$ cat src/rtl/db_multi.sv
// Multi-channel switch debouncer: per-channel synchroniser and a four-state debounce FSM
// that shares one sample-tick divider, with registered rise/fall pulses per channel.
module db_multi #(
  parameter int CH           = 4,
  parameter int TICK_DIV     = 500000,
  parameter int STABLE_TICKS = 3,
  parameter int SYNC_STAGES  = 2
) (
  input  logic          clk,
  input  logic          reset,
  input  logic [CH-1:0] sw,
  output logic [CH-1:0] db,
  output logic [CH-1:0] rise,
  output logic [CH-1:0] fall,
  output logic          tick
);

  localparam int TW = $clog2(TICK_DIV);
  localparam int CW = $clog2(STABLE_TICKS + 1);
  localparam logic [TW-1:0] TICK_LAST = TW'(TICK_DIV - 1);
  localparam logic [CW-1:0] CNT_LAST  = CW'(STABLE_TICKS - 1);

  localparam logic [1:0] ZERO  = 2'd0;
  localparam logic [1:0] WAIT1 = 2'd1;
  localparam logic [1:0] ONE   = 2'd2;
  localparam logic [1:0] WAIT0 = 2'd3;

  logic [CH-1:0][SYNC_STAGES-1:0] sync_q;
  logic [CH-1:0]                  s;
  logic [TW-1:0]                  tick_cnt;
  logic [CH-1:0][1:0]             state_q, state_d;
  logic [CH-1:0][CW-1:0]          cnt_q, cnt_d;
  logic [CH-1:0]                  rise_d, fall_d;

  // NOTE: every clocked block uses non-blocking assignments so all flops update
  // from the same pre-edge values; blocking here would collapse the sync chain.
  always_ff @(posedge clk or posedge reset) begin
    if (reset) begin
      sync_q <= '0;
    end else begin
      for (int i = 0; i < CH; i++) begin
        sync_q[i] <= {sync_q[i][SYNC_STAGES-2:0], sw[i]};
      end
    end
  end

  always_comb begin
    s = '0;
    for (int i = 0; i < CH; i++) begin
      s[i] = sync_q[i][SYNC_STAGES-1];
    end
  end

  always_ff @(posedge clk or posedge reset) begin
    if (reset) begin
      tick_cnt <= '0;
    end else if (tick_cnt == TICK_LAST) begin
      tick_cnt <= '0;
    end else begin
      tick_cnt <= tick_cnt + TW'(1);
    end
  end

  assign tick = (tick_cnt == TICK_LAST);

  // NOTE: each output of this block gets a default before the case so that no
  // path leaves it unassigned, which would otherwise infer a latch.
  always_comb begin
    state_d = state_q;
    cnt_d   = cnt_q;
    rise_d  = '0;
    fall_d  = '0;
    for (int i = 0; i < CH; i++) begin
      case (state_q[i])
        ZERO: begin
          if (s[i]) begin
            state_d[i] = WAIT1;
            cnt_d[i]   = '0;
          end
        end
        WAIT1: begin
          // Returning to the old level wins over a coincident tick.
          if (!s[i]) begin
            state_d[i] = ZERO;
          end else if (tick) begin
            if (cnt_q[i] == CNT_LAST) begin
              state_d[i] = ONE;
              rise_d[i]  = 1'b1;
            end else begin
              cnt_d[i] = cnt_q[i] + CW'(1);
            end
          end
        end
        ONE: begin
          if (!s[i]) begin
            state_d[i] = WAIT0;
            cnt_d[i]   = '0;
          end
        end
        WAIT0: begin
          if (s[i]) begin
            state_d[i] = ONE;
          end else if (tick) begin
            if (cnt_q[i] == CNT_LAST) begin
              state_d[i] = ZERO;
              fall_d[i]  = 1'b1;
            end else begin
              cnt_d[i] = cnt_q[i] + CW'(1);
            end
          end
        end
        default: begin
          state_d[i] = ZERO;
          cnt_d[i]   = '0;
        end
      endcase
    end
  end

  always_ff @(posedge clk or posedge reset) begin
    if (reset) begin
      for (int i = 0; i < CH; i++) begin
        state_q[i] <= ZERO;
      end
      cnt_q <= '0;
      rise  <= '0;
      fall  <= '0;
    end else begin
      state_q <= state_d;
      cnt_q   <= cnt_d;
      rise    <= rise_d;
      fall    <= fall_d;
    end
  end

  // Moore decode: the debounced level comes only from the state register.
  always_comb begin
    db = '0;
    for (int i = 0; i < CH; i++) begin
      db[i] = (state_q[i] == ONE) || (state_q[i] == WAIT0);
    end
  end

endmodule

$ cat config.mk
export PLATFORM = asap7
export DESIGN_NAME = db_multi
export DESIGN_NICKNAME = d
export VERILOG_FILES = /design/src/rtl/db_multi.sv
export SDC_FILE = /design/constraint.sdc
export NUM_CORES = 1
export LEC_CHECK = 0
export BUFFER_PORTS_ARGS = -buffer_cell BUFx4_ASAP7_75t_R
export CAP_MARGIN = 20
export CORE_ASPECT_RATIO = 1.75
export CORE_MARGIN = 1.5
export CORE_UTILIZATION = 60
export CORNER = TC
export CTS_BUF_LIST = BUFx8_ASAP7_75t_R
export DETAILED_ROUTE_END_ITERATION = 16
export GPL_ROUTABILITY_DRIVEN = 0
export GPL_TIMING_DRIVEN = 0
export HOLD_SLACK_MARGIN = 6.0
export PLACE_DENSITY = 0.91
export RECOVER_POWER = 25
export SLEW_MARGIN = 20
export SYNTH_ARGS = -nofsm -noshare
export SYNTH_HDL_FRONTEND = slang
export SYNTH_SLANG_ARGS = --single-unit
$ cat constraint.sdc
# times in ps, capacitances in fF
create_clock -name clk -period 350 [get_ports clk]
set_input_delay 70 -clock clk [delete_from_list [all_inputs] [get_ports clk]]
set_output_delay 70 -clock clk [all_outputs]
set_load 1 [all_outputs]
Word-level counts from Yosys, hierarchy flattened

Cells that the tools add are included.

Register bits after elaboration: 51
Input bits: 6
Output and inout port bits: 13
Word-level logic and storage cells: 174

$add $sub $neg: 5
Equal/unequal tests: 49
Multiplexer cells: 89
Reduce and logical (&&, ||, !) cells: 16

Operator list:

| operator                | number |
|---|---|
| $mux W2                 | 56 |
| $pmux W2 S4             | 8 |
| $ne A3 B3 Y1 const B    | 16 |
| $ne A2 B2 Y1 const B    | 16 |
| $eq A2 B2 Y1 const B    | 12 |
| $mux W1                 | 24 |
| $reduce_and A6 Y1       | 4 |
| $add A19 B1 Y19 const B | 1 |
| $eq A19 B19 Y1 const B  | 1 |
| $mux W19                | 1 |
| $reduce_and A4 Y1       | 4 |
| $add A2 B1 Y2 const B   | 4 |
| $eq A2 B1 Y1 const B    | 4 |
| $logic_not A2 Y1        | 4 |
| $logic_or A1 B1 Y1      | 4 |

Logic depth before layout (Yosys ltp)

Gate-level depths: netlist (run 1).

Depth in word-level cells: 5
Gate-level depth with buffers: 8
Mapped depth without buffers: 6

Least setup slack after synthesis (run 1)

OpenSTA, ideal clock, no wires.

Path type: register to register
Start point: register tick_cnt[0]
End point: register tick_cnt[16]
Library setup time: 19.7 ps
Arrival: 295.4 ps
Required time: 330.3 ps
Setup slack: 35.0 ps
Stages on the path, launching flop included: 8
Path buffers: 2
Clock period less this slack: 315.0 ps
Path through: DFFASRHQNx1 OR5x1 BUFx6f OR4x1 BUFx6f OR5x1 NAND2x1 OA211x2

Word-level cells in the longest chain between the ends: 2
Elaborated cells on any way between the ends: 3
Classes of those cells: add/sub (1); eq/ne (1); mux (1)

RTL lines:

| what                                                     | RTL line | source |
|---|---|---|
| start: declaration                                       | 30       | `logic [TW-1:0] tick_cnt;` |
| start signal: assignment                                 | 60       | `tick_cnt <= tick_cnt + TW'(1);` |
| $add A19 B1 Y19 / $eq A19 B19 Y1 (equally long branches) | 60, 57   |  |
| $mux W19 (*)                                             | 57       | `end else if (tick_cnt == TICK_LAST) begin` |

Mark *: on every way between the ends. The rest lies on a longest branch, timed or not.
A chain may end at the register's enable or synchronous reset.

Worst setup path in the final report (run 1)

Start point: register tick_cnt[3]
End point: register tick_cnt[16]

Same word-level chain as after synthesis.

==> reports/results.ini, run 1 <==
[grt]
grt_max_degree=27
grt_first_pass_wirelength_um=929
overflow=0
first_global_vias=2136
track_usage=0.0627

[floorplan]
start_util=0.623
die_h_um=13.0
fp.dieArea_um2=113
die_x_um=8.72
core-area_um2=55.1
rows=36
io-pin-count=19

[logic_synthesis]
synthDistinctLibCells=27
yosys.area.top_type=DFFASRHQNx1
avgSynthCellArea_um2=0.163
yosys_warnings=1
synth.top_cell.area_share=0.563
synth_area_leaders=DFFASRHQNx1, XOR2x2, AND3x1, INVx1, OAI21x1
synth_area_um2=34.3
yosysSeqAreaShare=0.563
ys_ff_latch=51
syn_inst=210

[power]
clock_power_share=0.459
power_density_nw_per_um2=5310
pwr-share-seq=0.476
p_comb_frac=0.065
total_power_uw=231
swShare=0.290
leakagePower_nw=33.5
irDropWorstVdd_v=0.00360
p_int_uw=164
p_switching_uw=67.1

[sta]
post-route-period-util=0.980
final-max-slew-violation-count=0
relSlewSlack=0.660
skew_ps=3.01
fmax_mhz=2920
timing.final.ws_setup_ps=7.08
whs_ps=27.7
rsz0062_at_grt=no
fin_crit_ps=343
worstMarginPinSlew_ps=109
setup-violations-final=0
finalHoldViolations=0
fin_tns_setup_ps=0

[detailed_routing]
drt_iter0_drc=35
drc=0
wl_per_cell_um=1.48
vias=2175
ant_nets=0
dr.pass1.iters=4
avgViaCountPerCell=5.75
routed_wl_um=558

[clock_tree]
cts_sinks=51
cts-htree-levels=2
hold_buffers=0
cts_tree=built
clock_latency_ps=49
root_buffer=BUFx8
max-clock-path-buffers=2
cts_buffers=5
clkTransAtPathRegs_ps=18

[place]
place_area_um2=41.0
place_ws_ps=19.6
numPortBuffers=18
hpwl_um=402
post-place-cells=352

[finish]
stdcell_count=378
final_util=0.791
final_design_area_no_fill_um2=43.6
fin_nets=311
area_growth_pct=27.0
drive_gt1_frac=0.294
diodes=0

[worst_setup_path]
required_ps=383
path_class=reg -> reg
critPathSlowestCell=DFFASRHQNx1
worstSetupStartpointType=flip-flop
critPathArrivalTime_ps=376
crit_fanout=8
path_delay_family=simple AND/OR/NAND/NOR gates
max_stage_delay_ps=64
crit_buf_inv=3
cp-end-kind=flip-flop
crit_chain=OR5x1 -> BUFx6f -> BUFx3 -> OR4x1 -> BUFx6f -> OR5x1 -> NAND2x1 -> OA211x2

[job]
maxCapViolations=0

[outcome]
outcome=finished clean

[min_path]
hold_class=in -> reg

-- flip-flops by register name, indices dropped and copies added (netlist names) --
name	flops
tick_cnt	19
fall	4
state_q	8
sync_q	4
s	4
rise	4
cnt_q	8
-- power groups by stage --
| stage | Clock (mW) | Sequential (mW) | Combinational (mW) |
|---|---|---|---|
| final | 0.106 | 0.110 | 0.0149 |
| after global routing | 0.112 | 0.110 | 0.0160 |
| after CTS | 0.107 | 0.110 | 0.0157 |
| after detailed placement | 0 | 0.113 | 0.0157 |
| after global placement | 0 | 0.113 | 0.0134 |
| after floorplan | 0 | 0.113 | 0.0112 |
-- layout make-up --
type	instances	area, µm²
Timing Repair Buffer	38	3.72
Fill cell	233	11.5
Sequential cell	51	19.3
Buffer	8	0.802
Tie cell	51	2.23
Clock inverter	3	0.190
Inverter	34	1.50
Tap cell	72	2.10
Multi-Input combinational cell	116	12.8
Clock buffer	5	0.875
-- kinds of logic after synthesis --
group,Yosys count,synth area share
other cells,1,0.00127
buf+inv,42,0.0671
simple gates,75,0.213
xor+xnor,16,0.0748
compound gates,25,0.0807
flops,51,0.563
-- timing repair --
item	CTS	global route
pin swaps	1	1
resized for setup	2	0
endpoints found under the hold margin	0	0
setup buffers	13	5
setup endpoints to repair	1	1
-- routing by layer --
metal | up-vias | wire, µm | GRT usage
M3 | 93 | 344 | 0.157
M7 | - | 0 | 0
M2 | 1225 | 162 | 0.105
M5 | 0 | 22 | 0.0244
M4 | 24 | 29 | 0.0128
M1 | 833 | - | -
M6 | 0 | 0 | 0
-- synthesized netlist by cell type --
cell type and n:
AOI21x1 1, BUFx6f 3, XNOR2x2 3, AND4x1 5, OA211x2 1, TIEHIx1 1
NOR2x1 9, INVx1 33, NAND2x1 3, XOR2x2 13, OR2x4 1, OR4x1 1
OR3x1 14, NOR2x2 1, BUFx2 5, AO21x1 4, NAND3x2 1, AO221x1 2
OAI21x1 11, DFFASRHQNx1 51, INVx2 1, NOR3x1 1, AND5x1 5, OA21x2 6
AND2x2 8, OR5x1 5, AND3x1 21
-- path summary, 6_finish.rpt --
check,startpoint,slack (ps),depth (start not counted),end
worst max-delay path,tick_cnt[3],7,8,tick_cnt[16]
worst min-delay path,sw[2],28,1,sync_q[4]
worst max register to register,tick_cnt[3],7,8,tick_cnt[16]
worst min register to register,sync_q[0],46,1,s[0]
max in group asynchronous,reset,160,4,rise[1]
min in group asynchronous,reset,38,2,s[2]
-- layout by cell type, fill, tap and decap left out, drive strengths merged, types with 2 or more instances in the layout --
cell and n:
XNOR2 3, BUF 51, AND3 21, AO221 2
XOR2 13, AO21 4, OR3 14, OA21 6
INV 37, AND2 8, OR5 5, TIEHI 51
NAND2 3, OAI21 11, AND5 5, AND4 5
DFFASRHQN 51, NOR2 10
Power figures use the tool's default switching activity.
==> run 2, diff against run 1 <==
Settings changed: CTS_BUF_LIST BUFx8_ASAP7_75t_R to not set.
Clock period 350 ps to 390 ps, I/O delays scaled along.
==> run 2 against run 1 <==
First-iteration DRC count is 31% lower. Register-to-register slack better by 42 ps. Critical path type is now reg -> out. Sequential power is 11% lower. Power is 20% lower. Setup slack improved by 1.2 ps. Combinational power down 11%. Non-clock buffer count shrank 2. Final area down 1.2%. Die area unchanged. Clock power is 30% lower.
==> reports/results.ini, run 2 (synthesis results as in run 1) <==
[power]
p_int_uw=128
swShare=0.311
p_switching_uw=57.7
clock_power_share=0.401
leakagePower_nw=32.5
irDropWorstVdd_v=0.00339
p_comb_frac=0.072
power_density_nw_per_um2=4310
pwr-share-seq=0.527

[worst_setup_path]
critPathArrivalTime_ps=304
crit_fanout=10
path_class=reg -> out
crit_chain=AND4x1 -> AND3x1 -> NAND3x2 -> INVx2 -> BUFx6f -> BUFx4
max_stage_delay_ps=71
cp-end-kind=primary output
path_delay_family=simple AND/OR/NAND/NOR gates
required_ps=312
critPathSlowestCell=DFFASRHQNx1
crit_buf_inv=3
worstSetupStartpointType=flip-flop

[floorplan]
io-pin-count=19
die_x_um=8.72
rows=36
die_h_um=13.0
fp.dieArea_um2=113
core-area_um2=55.1
start_util=0.623

[finish]
layout_common_cells=DFFASRHQNx1, TIEHIx1, INVx1
drive_gt1_frac=0.289
diodes=0
reg_top3=tick_cnt x19, cnt_q x8, state_q x8
num-fill-cells=247
stdcell_count=376
largest_register_ffs=19
area_growth_pct=25.4
top_register=tick_cnt
final_util=0.781
fin_nets=309

[detailed_routing]
wl_m2_um=158
wl_per_cell_um=1.44
ant_nets=0
wl_m4_um=28
wl_m3_um=332
drc=0
dr.pass1.iters=4
drt_iter0_drc=24
vias=2163
avgViaCountPerCell=5.75
routed_wl_um=540

[sta]
finalHoldViolations=0
skew_ps=5.91
fin_crit_ps=382
fmax_mhz=2620
setup-violations-final=0
post-route-period-util=0.979
relSlewSlack=0.664
final-max-slew-violation-count=0
whs_ps=21.1
fin_tns_setup_ps=0
timing.final.ws_setup_ps=8.28
worstMarginPinSlew_ps=107

[grt]
track_usage=0.0589
first_global_vias=2077
overflow=0
grt_max_degree=27
grt_first_pass_wirelength_um=886

[clock_tree]
cts_buffers=5
cts-htree-levels=2
cts_sinks=51
clkTransAtPathRegs_ps=44
clock_latency_ps=56
hold_buffers=0
cts_tree=built
max-clock-path-buffers=2
root_buffer=BUFx2

[place]
hpwl_um=402
post-place-cells=352
numPortBuffers=18
place_ws_ps=51.6

[job]
maxCapViolations=0

[min_path]
hold_class=in -> reg

[outcome]
outcome=finished clean

==> run 2: per-layer routing <==
layer,track usage,share of wire,up-vias
M2,0.101,0.29,1216
M4,0.00962,0.052,21
M3,0.148,0.61,97
M7,0,0,-
M5,0.0226,0.037,0
M6,0,0,0
M1,-,-,829
==> run 2: path summary, 6_finish.rpt <==
check | startpoint | cells past startpoint | to | slack [ps]
setup reg to reg | tick_cnt[3] | 8 | tick_cnt[16] | 49
hold / removal | sw[0] | 1 | sync_q[0] | 21
min in group asynchronous | reset | 2 | s[2] | 33
setup / recovery | tick_cnt[12] | 6 | tick | 8
max in group asynchronous | reset | 4 | rise[1] | 204
hold reg to reg | sync_q[0] | 1 | s[0] | 41
==> run 2: area by class of cell <==
| type | instances | area, µm² | share of cell area |
|---|---|---|---|
| well taps | 72 | 2.10 | 0.0488 |
| flip-flops and latches | 51 | 19.3 | 0.449 |
| tie cells | 51 | 2.23 | 0.0518 |
| plain buffers | 8 | 0.802 | 0.0186 |
| clock inverters | 1 | 0.0875 | 0.00203 |
| multi-input cells | 116 | 12.8 | 0.298 |
| clock buffers | 7 | 0.642 | 0.0149 |
| repair buffers | 36 | 3.54 | 0.0823 |
| inverters | 34 | 1.50 | 0.0349 |
==> run 2: power by group through the flow <==
| stage | clock (mW) | sequential (mW) | combinational (mW) |
|---|---|---|---|
| CTS | 0.0749 | 0.0978 | 0.0141 |
| detailed placement | 0 | 0.101 | 0.0141 |
| global placement | 0 | 0.101 | 0.0120 |
| floorplan | 0 | 0.101 | 0.0100 |
| global route | 0.0796 | 0.0978 | 0.0143 |
| finish | 0.0744 | 0.0977 | 0.0133 |
==> run 2: per-stage QoR <==
| stage | instance area (µm²) | power, mW |
|---|---|---|
| finish | 43.1 | 0.185 |
| detailed placement | 41.0 | 0.115 |
| global placement | 40.4 | 0.113 |
| floorplan | 36.5 | 0.111 |
| CTS | 42.8 | 0.187 |
| global route | 43.1 | 0.192 |
==> run 2: timing repair <==
action	in CTS	in global routing
setup endpoints to repair	1	1
setup buffers	10	6
gates resized for setup	1	0
pin swaps	1	1
